File: src/rtl/arb_pkg.sv
// Shared arbiter definitions: mode encodings and a constant-width helper.
// Imported by rr_pick and rr_arb_mux.
package arb_pkg;

  localparam logic PRIO_RR    = 1'b0;
  localparam logic PRIO_FIXED = 1'b1;

  function automatic int clog2(input int n);
    int r;
    r = 0;
    while ((1 << r) < n) r++;
    return (r < 1) ? 1 : r;
  endfunction

endpackage

File: src/rtl/rr_pick.sv
// Rotating priority picker: first set bit of req at or above start_ptr.
// Uses a double-width rotate followed by a lowest-bit priority encode.
module rr_pick
  import arb_pkg::*;
#(
  parameter int NUM_CH = 8,
  parameter int CH_W   = clog2(NUM_CH)
) (
  input  logic [NUM_CH-1:0] req,
  input  logic [CH_W-1:0]   start_ptr,
  output logic [NUM_CH-1:0] gnt,
  output logic [CH_W-1:0]   gnt_idx,
  output logic              any
);

  logic [2*NUM_CH-1:0] dbl;
  logic [NUM_CH-1:0]   rot;
  logic [CH_W-1:0]     off;
  logic [CH_W:0]       sum;

  assign dbl = {req, req} >> start_ptr;
  assign rot = dbl[NUM_CH-1:0];
  assign any = |req;

  always_comb begin
    off = '0;
    for (int i = NUM_CH - 1; i >= 0; i--) begin
      if (rot[i]) off = CH_W'(i);
    end
  end

  // Undo the rotation, wrapping modulo NUM_CH.
  always_comb begin
    sum = {1'b0, start_ptr} + {1'b0, off};
    if (sum >= (CH_W+1)'(NUM_CH)) begin
      sum = sum - (CH_W+1)'(NUM_CH);
    end
    gnt_idx = sum[CH_W-1:0];
  end

  always_comb begin
    gnt = '0;
    for (int i = 0; i < NUM_CH; i++) begin
      gnt[i] = any && (gnt_idx == CH_W'(i));
    end
  end

endmodule

File: src/rtl/rr_arb_mux.sv
// N-channel registered mux with round-robin / fixed-priority arbitration.
// One-entry output stage, valid/ready on both sides, 1 word per clk.
module rr_arb_mux
  import arb_pkg::*;
#(
  parameter int NUM_CH = 8,
  parameter int DATA_W = 4,
  parameter int CH_W   = clog2(NUM_CH)
) (
  input  logic                     clk,
  input  logic                     rst_n,
  input  logic                     prio_mode,
  input  logic [NUM_CH-1:0]        ch_en,
  input  logic [NUM_CH-1:0]        in_valid,
  input  logic [NUM_CH*DATA_W-1:0] in_data,
  output logic [NUM_CH-1:0]        in_ready,
  output logic                     out_valid,
  output logic [DATA_W-1:0]        out_data,
  output logic [CH_W-1:0]          out_ch,
  input  logic                     out_ready
);

  logic [NUM_CH-1:0] req;
  logic [NUM_CH-1:0] gnt;
  logic [CH_W-1:0]   gnt_idx;
  logic [CH_W-1:0]   start;
  logic [CH_W-1:0]   rr_ptr;
  logic [DATA_W-1:0] sel;
  logic              any;
  logic              can_load;
  logic              grant;

  assign req      = in_valid & ch_en;
  assign can_load = !out_valid || out_ready;
  assign start    = (prio_mode == PRIO_FIXED) ? '0 : rr_ptr;
  assign grant    = can_load && any;
  assign in_ready = (grant && rst_n) ? gnt : '0;

  rr_pick #(
    .NUM_CH (NUM_CH),
    .CH_W   (CH_W)
  ) u_pick (
    .req       (req),
    .start_ptr (start),
    .gnt       (gnt),
    .gnt_idx   (gnt_idx),
    .any       (any)
  );

  always_comb begin
    sel = '0;
    for (int i = 0; i < NUM_CH; i++) begin
      if (gnt[i]) sel = in_data[i*DATA_W +: DATA_W];
    end
  end

  always_ff @(posedge clk or negedge rst_n) begin
    if (!rst_n) begin
      out_valid <= 1'b0;
      out_data  <= '0;
      out_ch    <= '0;
    end else if (grant) begin
      out_valid <= 1'b1;
      out_data  <= sel;
      out_ch    <= gnt_idx;
    end else if (out_ready) begin
      out_valid <= 1'b0;
    end
  end

  // Fixed mode leaves the round-robin position untouched.
  always_ff @(posedge clk or negedge rst_n) begin
    if (!rst_n) begin
      rr_ptr <= '0;
    end else if (grant && prio_mode == PRIO_RR) begin
      if (gnt_idx == CH_W'(NUM_CH - 1)) rr_ptr <= '0;
      else                              rr_ptr <= gnt_idx + CH_W'(1);
    end
  end

endmodule

File: config.mk
export PLATFORM = asap7
export DESIGN_NAME = rr_arb_mux
export DESIGN_NICKNAME = d
export VERILOG_FILES = /design/src/rtl/arb_pkg.sv /design/src/rtl/rr_pick.sv /design/src/rtl/rr_arb_mux.sv
export SDC_FILE = /design/constraint.sdc
export NUM_CORES = 1
export LEC_CHECK = 0
export ABC_AREA = 1
export BUFFER_PORTS_ARGS = -buffer_cell BUFx2_ASAP7_75t_R
export CORE_MARGIN = 1
export CORE_UTILIZATION = 58
export CORNER = TC
export CTS_BUF_LIST = BUFx16f_ASAP7_75t_R
export DETAILED_ROUTE_END_ITERATION = 12
export PLACE_DENSITY = 0.9
export RECOVER_POWER = 25
export SKIP_LAST_GASP = 1
export SLEW_MARGIN = 25
export SYNTH_ARGS = -nofsm -noshare
export SYNTH_HDL_FRONTEND = slang
export SYNTH_HIERARCHICAL = 1
export SYNTH_MINIMUM_KEEP_SIZE = 0
export SYNTH_SLANG_ARGS = --single-unit
File: constraint.sdc
# times in ps, capacitances in fF
create_clock -name clk -period 1280 [get_ports clk]
set_input_delay 64 -clock clk [delete_from_list [all_inputs] [get_ports clk]]
set_output_delay 64 -clock clk [all_outputs]
set_load 3 [all_outputs]
==> reports/qor.yml, run 1 <==
critical_path:
  path_common_cell: "AOI21x1_ASAP7_75t_R"
  setup.worst_path.end_class: "output pin"
  critPathMaxStageDelay_ps: 111
  critical_path_class: "reg -> out"
  setup.worst_path.end: "in_ready[4]"
  cp_cell_sequence: "NOR2x1, INVx1, AOI21x1, OAI21x1, NAND2x1, AOI21x1, OAI21x1, AOI21x1, NOR3x1, FAx1, INVx1, NOR3x1, AND3x1, BUFx2"
  critical_path.top_delay_family: "simple AND/OR/NAND/NOR gates"
  crit_buf_inv: 3
  crit_path_max_fanout: 13
  startpoint_type: "flip-flop"
  r2r_setup_slack_ps: 530
  critPathLaunch: "rr_ptr[1]"
  timing.critical_path.depth: 14
  worst_flop_to_flop_path_endpoint: "out_data[1]"
  critical_path_rt_ps: 1216
  worstPathArrival_ps: 712
  reg2regPathDepth: 17
  reg2reg_from: "rr_ptr[1]"
  cpMaxStageDelayCell: "FAx1_ASAP7_75t_R"
sta:
  max-slew-margin-rel_pct: 53.72
  hold_violations: 0
  tightest_slew_ps: 148.1
  tns_ps: 0
  timing.clock.skew_ps: 1.132
  final-max-slew-violation-count: 0
  final.min_clock_period_ps: 776.4
  grt_setup_unrepaired: "false"
  fin_crit_sh_pct: 60.66
  report.final.setup_viol: 0
  max_freq_ghz: 1.288
route:
  num_vias: 2568
  drc: 0
  wl_per_cell_um: 1.651
  m4WireLength_um: 69
  dr.pass1.iters: 4
  totalWireLength_um: 647
  route.detailed.vias_per_inst: 6.551
  wl_m2_um: 236
  route.antenna.remaining_nets: 0
  initialDrtViolationCount: 47
  wl_m3_um: 302
layout:
  num-fill-cells: 257
  insertedDiodeCount: 0
  area_taken_by_multi_input_logic_gates_um2: 21.83
  area_growth_pct: 21.13
  fin_util_pct: 72.44
  post_route_cells_drive_above_1_share_pct: 35.88
  nNetsFinal: 394
  seqCellArea_um2: 4.170
die:
  pin_count: 68
  core_area_um2: 50.42
  die_width_um: 9.210
  rows: 26
  design.die.area_um2: 84.82
  initial_standard_cell_utilization_of_the_core_pct: 59.80
  die_h_um: 9.210
logic_synthesis:
  yosys.cell_count.top_type: "AOI21x1_ASAP7_75t_R"
  post_synth_instance_area_um2: 30.15
  synth_top_area_cell: "AOI21x1_ASAP7_75t_R"
  top_post_synthesis_cells_by_count: "AOI21x1_ASAP7_75t_R, INVx1_ASAP7_75t_R, OAI21x1_ASAP7_75t_R"
  top_cells_by_area_synth: "AOI21x1_ASAP7_75t_R, DFFASRHQNx1_ASAP7_75t_R, OAI21x1_ASAP7_75t_R, NAND2x1_ASAP7_75t_R, INVx1_ASAP7_75t_R"
  synth_async_sr_flop_share_pct: 100.0
  dominantRegCellSynth: "DFFASRHQNx1_ASAP7_75t_R"
  postSynthRegisterBits: 11
  netlist_instances: 271
  post_synthesis_average_cell_area_um2: 0.1113
  seq_area_frac_synth_pct: 13.83
  ys_types: 29
  synth-warning-count: 33
  yosysTopAreaCellShare_pct: 15.86
clock_tree:
  clock_tree.buffer_depth: 2
  cts_buffers: 3
  cts_setup_buffers: 0
  cts_tree: "done"
  depth_of_the_cts_h_tree: 1
  ctsHoldBuffers: 0
  cts-root-buf: "BUFx16f_ASAP7_75t_R"
  clock_sink_count: 11
  insertion_delay_ps: 36
  clk_transition_reported_paths_ps: 9
  postCtsResizedCells: 0
global_route:
  grt.busiest_layer: "M2"
  grt.overflow.total: 0
  grt_pass1_wl_um: 1040
  use_m2_pct: 21.34
  grt.m4_usage_pct: 3.091
  groute.layer.m3.usage_pct: 18.19
  grt_start_max_net_pins: 23
  groute.usage.overall_pct: 9.522
  first_global_vias: 2324
min_path:
  min_path_type: "in -> async"
outcome:
  run_status: "finished, final reports clean"
place:
  place.port_buffers: 67
  detailedPlacementHpwl_um: 535
  gpl.final_weighted_congestion: 0.5565
power:
  static_power_due_to_leakage_nw: 28.80
  vdd.ir_drop.worst_mv: 1.917
  power.density_cell_area_mw_per_mm2: 6564
flow_run:
  maxCapViolations: 0
[placed cells by master (no fill, tap or decap)]
cell type and count:
AND3x1_ASAP7_75t_R 12, TIEHIx1_ASAP7_75t_R 11, INVx1_ASAP7_75t_R 39, XOR2x2_ASAP7_75t_R 7, OR3x1_ASAP7_75t_R 7, BUFx6f_ASAP7_75t_R 2
BUFx2_ASAP7_75t_R 67, OR5x1_ASAP7_75t_R 1, INVx11_ASAP7_75t_R 1, INVx2_ASAP7_75t_R 5, OA21x2_ASAP7_75t_R 10, AND2x2_ASAP7_75t_R 8
DFFASRHQNx1_ASAP7_75t_R 11, AND2x4_ASAP7_75t_R 1, OR2x2_ASAP7_75t_R 4, OAI21x1_ASAP7_75t_R 34, AOI21x1_ASAP7_75t_R 41, NOR2x1_ASAP7_75t_R 13
BUFx16f_ASAP7_75t_R 3, FAx1_ASAP7_75t_R 1, AO21x1_ASAP7_75t_R 5, INVx5_ASAP7_75t_R 2, OR4x1_ASAP7_75t_R 1, NAND2x2_ASAP7_75t_R 11
NAND2x1_ASAP7_75t_R 33, NOR3x1_ASAP7_75t_R 9, NOR2x2_ASAP7_75t_R 1
[flip-flops by register name, summed over array words and instances, names as in the netlist]
register and cells:
rr_ptr 3, out_valid 1, out_data 4, out_ch 3
[layer usage]
layer	share of wire (%)	vias to the layer above
M1	-	999
M2	36	1336
M3	47	188
M4	11	45
M5	6.0	0
M6	0	0
M7	0	-
[layout make-up]
type                            instances  share of cell area [%]
Sequential cell                        11                   11.42
Timing Repair Buffer                   69                   14.17
Multi-Input combinational cell        199                   59.76
Clock inverter                          1                  0.1597
Tap cell                               52                   4.152
Clock buffer                            3                   2.635
Tie cell                               11                   1.317
Inverter                               46                   6.387
[logic make-up (layout without fill, tap and decap cells)]
group / count (synthesis) / in the layout / share of synthesized area, %
buffers and inverters: 60 / 119 / 13.64
and+or+nand+nor: 101 / 101 / 34.14
xor gates and xnor gates: 7 / 7 / 3.723
other: 1 / 11 / 0.1451
DFF: 11 / 11 / 13.83
AOI/OAI and AO/OA: 90 / 90 / 33.85
adders and majority gates: 1 / 1 / 0.6770
[where the power goes]
group | leakage (nW) | internal [mW] | total (mW) | switching (mW)
clock network | 1.59 | 0.0164 | 0.0217 | 0.00532
logic | 25.3 | 0.0775 | 0.198 | 0.121
registers | 1.90 | 0.0174 | 0.0200 | 0.00264
total | 28.8 | 0.111 | 0.240 | 0.128
[worst min path at each step]
stage                        to  slack, ps  depth (start not counted)
finish              out_data[3]         38                          1
CTS                 out_data[1]         37                          1
detailed placement    out_valid         61                          1
global placement      out_valid         59                          1
global route        out_data[3]         38                          1
floorplan             out_ch[0]         43                          0
[metrics by stage]
stage | hold WS [ps] | power [mW] | worst slack [ps] | instances | area, µm²
finish | 37.62 | 0.2397 | 503.6 | 392 | 36.52
detailed placement | 60.83 | 0.2166 | 539.3 | 388 | 35.50
global placement | 59.43 | 0.2140 | 551.6 | 386 | 35.21
global route | 38.16 | 0.2488 | 484.2 | 392 | 36.52
floorplan | 42.84 | 0.2056 | 726.1 | 281 | 30.59
CTS | 37.40 | 0.2398 | 511.5 | 392 | 36.52
No activity file was read; power rests on OpenSTA's default activity.
==> inputs of run 2 (changes only) <==
--- a/config.mk
+++ b/config.mk
@@ -5,14 +5,14 @@
 export SDC_FILE = /design/constraint.sdc
 export NUM_CORES = 1
 export LEC_CHECK = 0
-export ABC_AREA = 1
+export ABC_AREA = 0
 export BUFFER_PORTS_ARGS = -buffer_cell BUFx2_ASAP7_75t_R
 export CORE_MARGIN = 1
-export CORE_UTILIZATION = 58
+export CORE_UTILIZATION = 53
 export CORNER = TC
 export CTS_BUF_LIST = BUFx16f_ASAP7_75t_R
 export DETAILED_ROUTE_END_ITERATION = 12
-export PLACE_DENSITY = 0.9
+export PLACE_DENSITY = 0.84
 export RECOVER_POWER = 25
 export SKIP_LAST_GASP = 1
 export SLEW_MARGIN = 25
==> constraint.sdc (replaced) <==
# times in ps, capacitances in fF
create_clock -name clk -period 810 [get_ports clk]
set_input_delay 40.5 -clock clk [delete_from_list [all_inputs] [get_ports clk]]
set_output_delay 40.5 -clock clk [all_outputs]
set_load 3 [all_outputs]
==> run 2 against run 1 <==
Wire length shrank 1.2%. Sequential power grew 52%. Critical endpoint unchanged. Core utilization shrank 4.4 points. Clock skew increased by 0.34 ps. Cell count shrank 5.4%. Synthesized cell count is 7.0% lower. Combinational power is 23% higher. Largest power group unchanged. Final area shrank 5.4%. Flip-flop and latch count unchanged.
==> reports/qor.yml, run 2 <==
outcome:
  run_status: "finished, final reports clean"  # unchanged
critical_path:
  path_common_cell: "NAND2x1_ASAP7_75t_R"  # was AOI21x1_ASAP7_75t_R
  reg2regPathDepth: 16  # was 17
  crit_path_max_fanout: 33  # was 13
  cp_cell_sequence: "NOR2x1, BUFx3, NAND2x1, OA21x2, AO33x2, OR2x2, OR3x1, NAND2x1, AOI211x1, FAx1, XNOR2x2, XOR2x2, INVx3, AND4x2, AND3x1, BUFx2"  # was NOR2x1, INVx1, AOI21x1, OAI21x1, NAND2x1, AOI21x1, OAI21x1, AOI21x1, NOR3x1, FAx1, INVx1, NOR3x1, AND3x1, BUFx2
  critPathMaxStageDelay_ps: 63  # was 111 ps
  reg2reg_from: "rr_ptr[0]"  # was rr_ptr[1]
  crit_buf_inv: 3  # unchanged
  worst_flop_to_flop_path_endpoint: "out_data[0]"  # was out_data[1]
  r2r_setup_slack_ps: 159  # was 530 ps
  critical_path_rt_ps: 770  # was 1216 ps
  critPathLaunch: "rr_ptr[0]"  # was rr_ptr[1]
  critical_path_class: "reg -> out"  # unchanged
  critical_path.top_delay_family: "simple AND/OR/NAND/NOR gates"  # unchanged
  setup.worst_path.end_class: "output pin"  # unchanged
  startpoint_type: "flip-flop"  # unchanged
  worstPathArrival_ps: 630  # was 712 ps
  cpMaxStageDelayCell: "AND4x2_ASAP7_75t_R"  # was FAx1_ASAP7_75t_R
clock_tree:
  cts_buffers: 3  # unchanged
  ctsHoldBuffers: 0  # unchanged
  cts_tree: "done"  # unchanged
  cts_setup_buffers: 0  # unchanged
  depth_of_the_cts_h_tree: 1  # unchanged
  clock_sink_count: 11  # unchanged
  cts-root-buf: "BUFx16f_ASAP7_75t_R"  # unchanged
  clk_transition_reported_paths_ps: 8  # was 9 ps
  postCtsResizedCells: 0  # unchanged
  clock_tree.buffer_depth: 2  # unchanged
  insertion_delay_ps: 35  # was 36 ps
logic_synthesis:
  postSynthRegisterBits: 11  # unchanged
  synth_async_sr_flop_share_pct: 100.0  # unchanged
  synth_top_area_cell: "DFFASRHQNx1_ASAP7_75t_R"  # was AOI21x1_ASAP7_75t_R
  ys_types: 39  # was 29
  netlist_instances: 252  # was 271
  top_post_synthesis_cells_by_count: "INVx1_ASAP7_75t_R, AND2x2_ASAP7_75t_R, AO21x1_ASAP7_75t_R"  # was AOI21x1_ASAP7_75t_R, INVx1_ASAP7_75t_R, OAI21x1_ASAP7_75t_R
  yosysTopAreaCellShare_pct: 14.80  # was 15.86%
  post_synth_instance_area_um2: 28.18  # was 30.15 µm²
  dominantRegCellSynth: "DFFASRHQNx1_ASAP7_75t_R"  # unchanged
  synth-warning-count: 33  # unchanged
  top_cells_by_area_synth: "DFFASRHQNx1_ASAP7_75t_R, AND2x2_ASAP7_75t_R, AO21x1_ASAP7_75t_R, NAND2x1_ASAP7_75t_R, OA21x2_ASAP7_75t_R"  # was AOI21x1_ASAP7_75t_R, DFFASRHQNx1_ASAP7_75t_R, OAI21x1_ASAP7_75t_R, NAND2x1_ASAP7_75t_R, INVx1_ASAP7_75t_R
  post_synthesis_average_cell_area_um2: 0.1118  # was 0.1113 µm²
  yosys.cell_count.top_type: "INVx1_ASAP7_75t_R"  # was AOI21x1_ASAP7_75t_R
  seq_area_frac_synth_pct: 14.80  # was 13.83%
global_route:
  first_global_vias: 2417  # was 2,324
  grt_start_max_net_pins: 34  # was 23
  groute.usage.overall_pct: 9.297  # was 9.522%
  grt_pass1_wl_um: 1068  # was 1040 µm
  grt.overflow.total: 0  # unchanged
die:
  core_area_um2: 50.80  # was 50.42 µm²
  die_width_um: 9.292  # was 9.210 µm
  die_h_um: 9.292  # was 9.210 µm
  rows: 26  # unchanged
  pin_count: 68  # unchanged
  initial_standard_cell_utilization_of_the_core_pct: 55.48  # was 59.80%
  design.die.area_um2: 86.34  # was 84.82 µm²
flow_run:
  maxCapViolations: 0  # unchanged
route:
  m4WireLength_um: 74  # was 69 µm
  totalWireLength_um: 639  # was 647 µm
  wl_m3_um: 315  # was 302 µm
  route.antenna.remaining_nets: 0  # unchanged
  num_vias: 2639  # was 2,568
  dr.pass1.iters: 4  # unchanged
  drc: 0  # unchanged
  wl_m2_um: 204  # was 236 µm
  highest_layer: "M5"  # unchanged
  wl_per_cell_um: 1.722  # was 1.651 µm
  route.detailed.vias_per_inst: 7.113  # was 6.551
  initialDrtViolationCount: 120  # was 47
layout:
  insertedDiodeCount: 0  # unchanged
  layout.cells.most_common_list: "BUFx2_ASAP7_75t_R, INVx1_ASAP7_75t_R, AND2x2_ASAP7_75t_R"  # was BUFx2_ASAP7_75t_R, AOI21x1_ASAP7_75t_R, INVx1_ASAP7_75t_R
  largest_registers: "out_data x4, out_ch x3, rr_ptr x3"  # unchanged
  top_register: "out_data"  # unchanged
  mostFrequentLayoutCell: "BUFx2_ASAP7_75t_R"  # unchanged
  area_growth_pct: 22.61  # was 21.13%
  flip_flop_count_of_the_largest_register_after_layout: 4  # unchanged
  nNetsFinal: 373  # was 394
  num-fill-cells: 280  # was 257
  post_route_cells_drive_above_1_share_pct: 46.08  # was 35.88%
sta:
  tns_ps: 0  # unchanged
  final.min_clock_period_ps: 670.8
  report.final.setup_viol: 0  # unchanged
  final-max-slew-violation-count: 0  # unchanged
  hold_violations: 0  # unchanged
  timing.clock.skew_ps: 1.476  # was 1.132 ps
  tightest_slew_ps: 105.7  # was 148.1 ps
  max_freq_ghz: 1.491
  fin_crit_sh_pct: 82.81
  hold_slack_ps: 13.24  # was 37.62 ps
  grt_setup_unrepaired: "false"  # unchanged
  max-slew-margin-rel_pct: 66.96  # was 53.72%
min_path:
  min_path_type: "in -> async"  # unchanged
place:
  place.port_buffers: 67  # unchanged
  detailedPlacementHpwl_um: 517.3  # was 535 µm
  gpl.final_weighted_congestion: 0.5706  # was 0.5565
power:
  static_power_due_to_leakage_nw: 26.30  # was 28.80 nW
  vdd.ir_drop.worst_mv: 2.130  # was 1.917 mV
  power.density_cell_area_mw_per_mm2: 8907  # was 6564 mW/mm²
  design_power_total_uw: 307.8  # was 239.7 µW
[run 2: cell types whose count changed in the layout (fill, tap and decap cells not counted), sizes merged, moves of 15 or more]
cell   change
NAND2     -22
AND2      +15
OAI21     -28
AOI21     -35
AO221     +15
AO21      +18
[run 2: power breakdown]
group          switching, mW  internal (mW)
clock network        0.00814         0.0259
logic                  0.124          0.119
registers            0.00303         0.0275
[run 2: how the worst max path moves through the flow]
stage	end	cells past startpoint	slack, ps
3_3_place_gp	out_data[1]	17	170
2_1_floorplan	out_data[0]	19	216
3_5_place_dp	out_data[0]	17	165
4_1_cts	in_ready[4]	16	148
6_report	in_ready[4]	16	139
5_1_grt	in_ready[2]	14	117
[run 2: logic make-up (layout without fill, tap and decap cells)]
kind of cell / after synthesis / count (layout) / synth area share (%)
compound gates: 98 / 98 / 41.80
simple gates: 84 / 84 / 28.40
buf+inv: 53 / 110 / 11.85
flops: 11 / 11 / 14.80
xor+xnor: 4 / 4 / 2.276
fa+ha+maj: 1 / 1 / 0.7243
other cells: 1 / 11 / 0.1552
[run 2: worst register-to-register path, stage by stage, from the launching register on]
cell and delay [ps]:
DFFASRHQNx1_ASAP7_75t_R 63, NOR2x1_ASAP7_75t_R 16, BUFx3_ASAP7_75t_R 51, NAND2x1_ASAP7_75t_R 37, OA21x2_ASAP7_75t_R 33, AO33x2_ASAP7_75t_R 44, OR2x2_ASAP7_75t_R 23, OR3x1_ASAP7_75t_R 39
NAND2x1_ASAP7_75t_R 19, AOI211x1_ASAP7_75t_R 24, FAx1_ASAP7_75t_R 72, INVx1_ASAP7_75t_R 40, AND4x1_ASAP7_75t_R 67, AO21x1_ASAP7_75t_R 30, AO21x1_ASAP7_75t_R 15, AO221x1_ASAP7_75t_R 28
AO221x2_ASAP7_75t_R 30
[run 2: per-layer routing]
layer | global-route usage, % | up-vias
M4 | 2.485 | 51
M2 | 20.07 | 1349
M3 | 18.46 | 201
M7 | 0 | -
M1 | - | 1038
M5 | 4.209 | 0
M6 | 0 | 0
[run 2: area by class of cell]
class	count	area [µm²]	share of cell area, %
Clock buffer	3	0.9623	2.785
Clock inverter	1	0.05832	0.1688
Inverter	38	1.764	5.105
Multi-Input combinational cell	187	20.63	59.70
Sequential cell	11	4.170	12.07
Tap cell	52	1.516	4.388
Tie cell	11	0.4811	1.392
Timing Repair Buffer	68	4.972	14.39
[run 2: metrics by stage]
stage / instances / setup WS, ps / area (µm²) / utilization [%]
2_1_floorplan: 262 / 215.9 / 28.62 / -
3_3_place_gp: 367 / 170.3 / 33.53 / 66.02
3_5_place_dp: 367 / 165.1 / 33.53 / 66.02
4_1_cts: 371 / 147.8 / 34.55 / 68.03
5_1_grt: 371 / 117.1 / 34.55 / 68.03
6_report: 371 / 139.2 / 34.55 / 68.03
==> inputs of run 3 (changes only) <==
--- a/config.mk
+++ b/config.mk
@@ -8,11 +8,11 @@
 export ABC_AREA = 0
 export BUFFER_PORTS_ARGS = -buffer_cell BUFx2_ASAP7_75t_R
 export CORE_MARGIN = 1
-export CORE_UTILIZATION = 53
+export CORE_UTILIZATION = 48
 export CORNER = TC
 export CTS_BUF_LIST = BUFx16f_ASAP7_75t_R
 export DETAILED_ROUTE_END_ITERATION = 12
-export PLACE_DENSITY = 0.84
+export PLACE_DENSITY = 0.81
 export RECOVER_POWER = 25
 export SKIP_LAST_GASP = 1
 export SLEW_MARGIN = 25
==> constraint.sdc (replaced) <==
# times in ps, capacitances in fF
create_clock -name clk -period 600 [get_ports clk]
set_input_delay 30 -clock clk [delete_from_list [all_inputs] [get_ports clk]]
set_output_delay 30 -clock clk [all_outputs]
set_load 3 [all_outputs]
==> run 3 against run 2 <==
Combinational power up 53%. Clock-buffer cell count unchanged. Critical path depth unchanged. Sequential share of layout area down 0.86 points. Via count up 5.9%. Power up 49%. Register-to-register slack worse by 140 ps. Clock power up 33%. Sequential power up 38%. Worst hold slack worse by 10 ps. Die area up 8.1%. Core utilization down 3.4 points. Critical endpoint is now in_ready[6].
==> reports/qor.yml, run 3 (same netlist as run 2, synthesis figures left out) <==
sta:
  max_freq_ghz: 1.697
  timing.clock.skew_ps: 1.064  # was 1.476 ps
  final-max-slew-violation-count: 0  # unchanged
  grt_setup_unrepaired: "true"  # was false
  finalWorstSetupSlack_ps: 10.76  # was 139.2 ps
  final.min_clock_period_ps: 589.2
  hold_violations: 0  # unchanged
  report.final.setup_viol: 0  # unchanged
  max-slew-margin-rel_pct: 70.22  # was 66.96%
  hold_slack_ps: 3.079  # was 13.24 ps
  fin_crit_sh_pct: 98.21
  tightest_slew_ps: 95.28  # was 105.7 ps
route:
  route.detailed.vias_per_inst: 7.038  # was 7.113
  totalWireLength_um: 701  # was 639 µm
  initialDrtViolationCount: 49  # was 120
  dr.pass1.iters: 4  # unchanged
  wl_per_cell_um: 1.766  # was 1.722 µm
  route.antenna.remaining_nets: 0  # unchanged
  num_vias: 2794  # was 2,639
  drc: 0  # unchanged
global_route:
  groute.usage.overall_pct: 8.637  # was 9.297%
  grt_start_max_net_pins: 28  # was 34
  grt.m4_usage_pct: 2.222  # was 2.485%
  use_m2_pct: 17.45  # was 20.07%
  grt.overflow.total: 0  # unchanged
  grt.busiest_layer: "M3"  # was M2
  grt_pass1_wl_um: 1058  # was 1068 µm
  groute.layer.m3.usage_pct: 19.17  # was 18.46%
  first_global_vias: 2617  # was 2,417
outcome:
  run_status: "finished, final reports clean"  # unchanged
clock_tree:
  clock_sink_count: 11  # unchanged
  cts-root-buf: "BUFx16f_ASAP7_75t_R"  # unchanged
  insertion_delay_ps: 35  # about the same
  depth_of_the_cts_h_tree: 1  # unchanged
  clk_transition_reported_paths_ps: 8  # about the same
  cts_tree: "done"  # unchanged
  cts_buffers: 3  # unchanged
  clock_tree.buffer_depth: 2  # unchanged
critical_path:
  startpoint_type: "flip-flop"  # unchanged
  crit_path_max_fanout: 6  # was 33
  worstPathArrival_ps: 559  # was 630 ps
  reg2regPathDepth: 18  # was 16
  critical_path_class: "reg -> out"  # unchanged
  critical_path_rt_ps: 570  # was 770 ps
  setup.worst_path.end_class: "output pin"  # unchanged
layout:
  nNetsFinal: 395  # was 373
  layout.cells.most_common_list: "BUFx2_ASAP7_75t_R, INVx1_ASAP7_75t_R, AND2x2_ASAP7_75t_R"  # unchanged
  largest_registers: "out_data x4, out_ch x3, rr_ptr x3"  # unchanged
  flip_flop_count_of_the_largest_register_after_layout: 4  # unchanged
  top_register: "out_data"  # unchanged
  mostFrequentLayoutCell: "BUFx2_ASAP7_75t_R"  # unchanged
  insertedDiodeCount: 0  # unchanged
  num-fill-cells: 329  # was 280
  area_growth_pct: 32.08  # was 22.61%
  post_route_cells_drive_above_1_share_pct: 50.44  # was 46.08%
  fin_cells: 397  # was 371
place:
  place.port_buffers: 67  # unchanged
  place_inst: 381  # was 367
  detailedPlacementHpwl_um: 541.5  # was 517.3 µm
  gpl.final_weighted_congestion: 0.5906  # was 0.5706
  place_ws_ps: 4.240  # was 165.1 ps
die:
  design.die.area_um2: 93.35  # was 86.34 µm²
  die_width_um: 9.662  # was 9.292 µm
  die_h_um: 9.662  # was 9.292 µm
  initial_standard_cell_utilization_of_the_core_pct: 48.96  # was 55.48%
  core_area_um2: 57.56  # was 50.80 µm²
  pin_count: 68  # unchanged
  rows: 28  # was 26
flow_run:
  maxCapViolations: 0  # unchanged
power:
  static_power_due_to_leakage_nw: 30.24  # was 26.30 nW
  power.density_cell_area_mw_per_mm2: 12330  # was 8907 mW/mm²
  vdd.ir_drop.worst_mv: 3.035  # was 2.130 mV
  design_power_total_uw: 459.1  # was 307.8 µW
min_path:
  min_path_type: "in -> async"  # unchanged
## run 3: through the flow
step / cell area (µm²) / setup TNS [ps] / utilization, %
after floorplan: 28.62 / 0 / -
after detailed placement: 34.58 / 0 / 60.08
final: 37.22 / 0 / 64.67
after CTS: 35.94 / 0 / 62.44
after global routing: 37.22 / -3.457 / 64.67
after global placement: 34.58 / 0 / 60.08
## run 3: critical path: stages (launching register included)
cell and delay, ps:
DFFASRHQNx1_ASAP7_75t_R 67, NOR2x2_ASAP7_75t_R 24, BUFx4f_ASAP7_75t_R 29, NAND2x2_ASAP7_75t_R 11, OA21x2_ASAP7_75t_R 24, AO33x2_ASAP7_75t_R 42
OR2x2_ASAP7_75t_R 24, OR3x1_ASAP7_75t_R 34, NAND2x1_ASAP7_75t_R 17, AOI211x1_ASAP7_75t_R 23, FAx1_ASAP7_75t_R 31, XNOR2x2_ASAP7_75t_R 42
XOR2x2_ASAP7_75t_R 36, INVx3_ASAP7_75t_R 16, AND4x2_ASAP7_75t_R 49, AND3x1_ASAP7_75t_R 29, BUFx2_ASAP7_75t_R 24
## run 3: final timing paths
kind | to | slack, ps | startpoint
max in group asynchronous | out_data[0] | 577 | rst_n
setup / recovery | in_ready[6] | 11 | rr_ptr[0]
min in group clk | out_valid | 27 | out_ready
hold / removal | rr_ptr[1] | 3 | rst_n
setup reg to reg | out_data[0] | 15 | rr_ptr[0]
hold reg to reg | out_ch[0] | 70 | out_ch[0]
## run 3: routing by layer
layer	wire length (µm)	up-vias
M5	44	0
M1	-	1085
M4	87	57
M3	354	253
M6	0	0
M2	215	1399
M7	0	-
## run 3: repair_timing
item	CTS	global route
setup buffers	2	7
gates resized for setup	1	8
hold buffers	0	0
setup endpoints to repair	2	9
gates cloned	0	3
pin swaps	1	1
## run 3: power by group
group / switching, mW / total (mW) / internal, mW
sequential: 0.00494 / 0.0420 / 0.0371
combinational: 0.181 / 0.372 / 0.191
clock: 0.0104 / 0.0452 / 0.0348
## run 3: layout make-up
cell class / instances / area, µm² / share of cell area [%]
multi-input cells: 188 / 20.98 / 56.37
repair buffers: 89 / 7.188 / 19.31
flip-flops and latches: 11 / 4.170 / 11.20
tie cells: 11 / 0.4811 / 1.293
well taps: 56 / 1.633 / 4.387
clock buffers: 3 / 0.9623 / 2.585
clock inverters: 1 / 0.04374 / 0.1175
inverters: 38 / 1.764 / 4.740
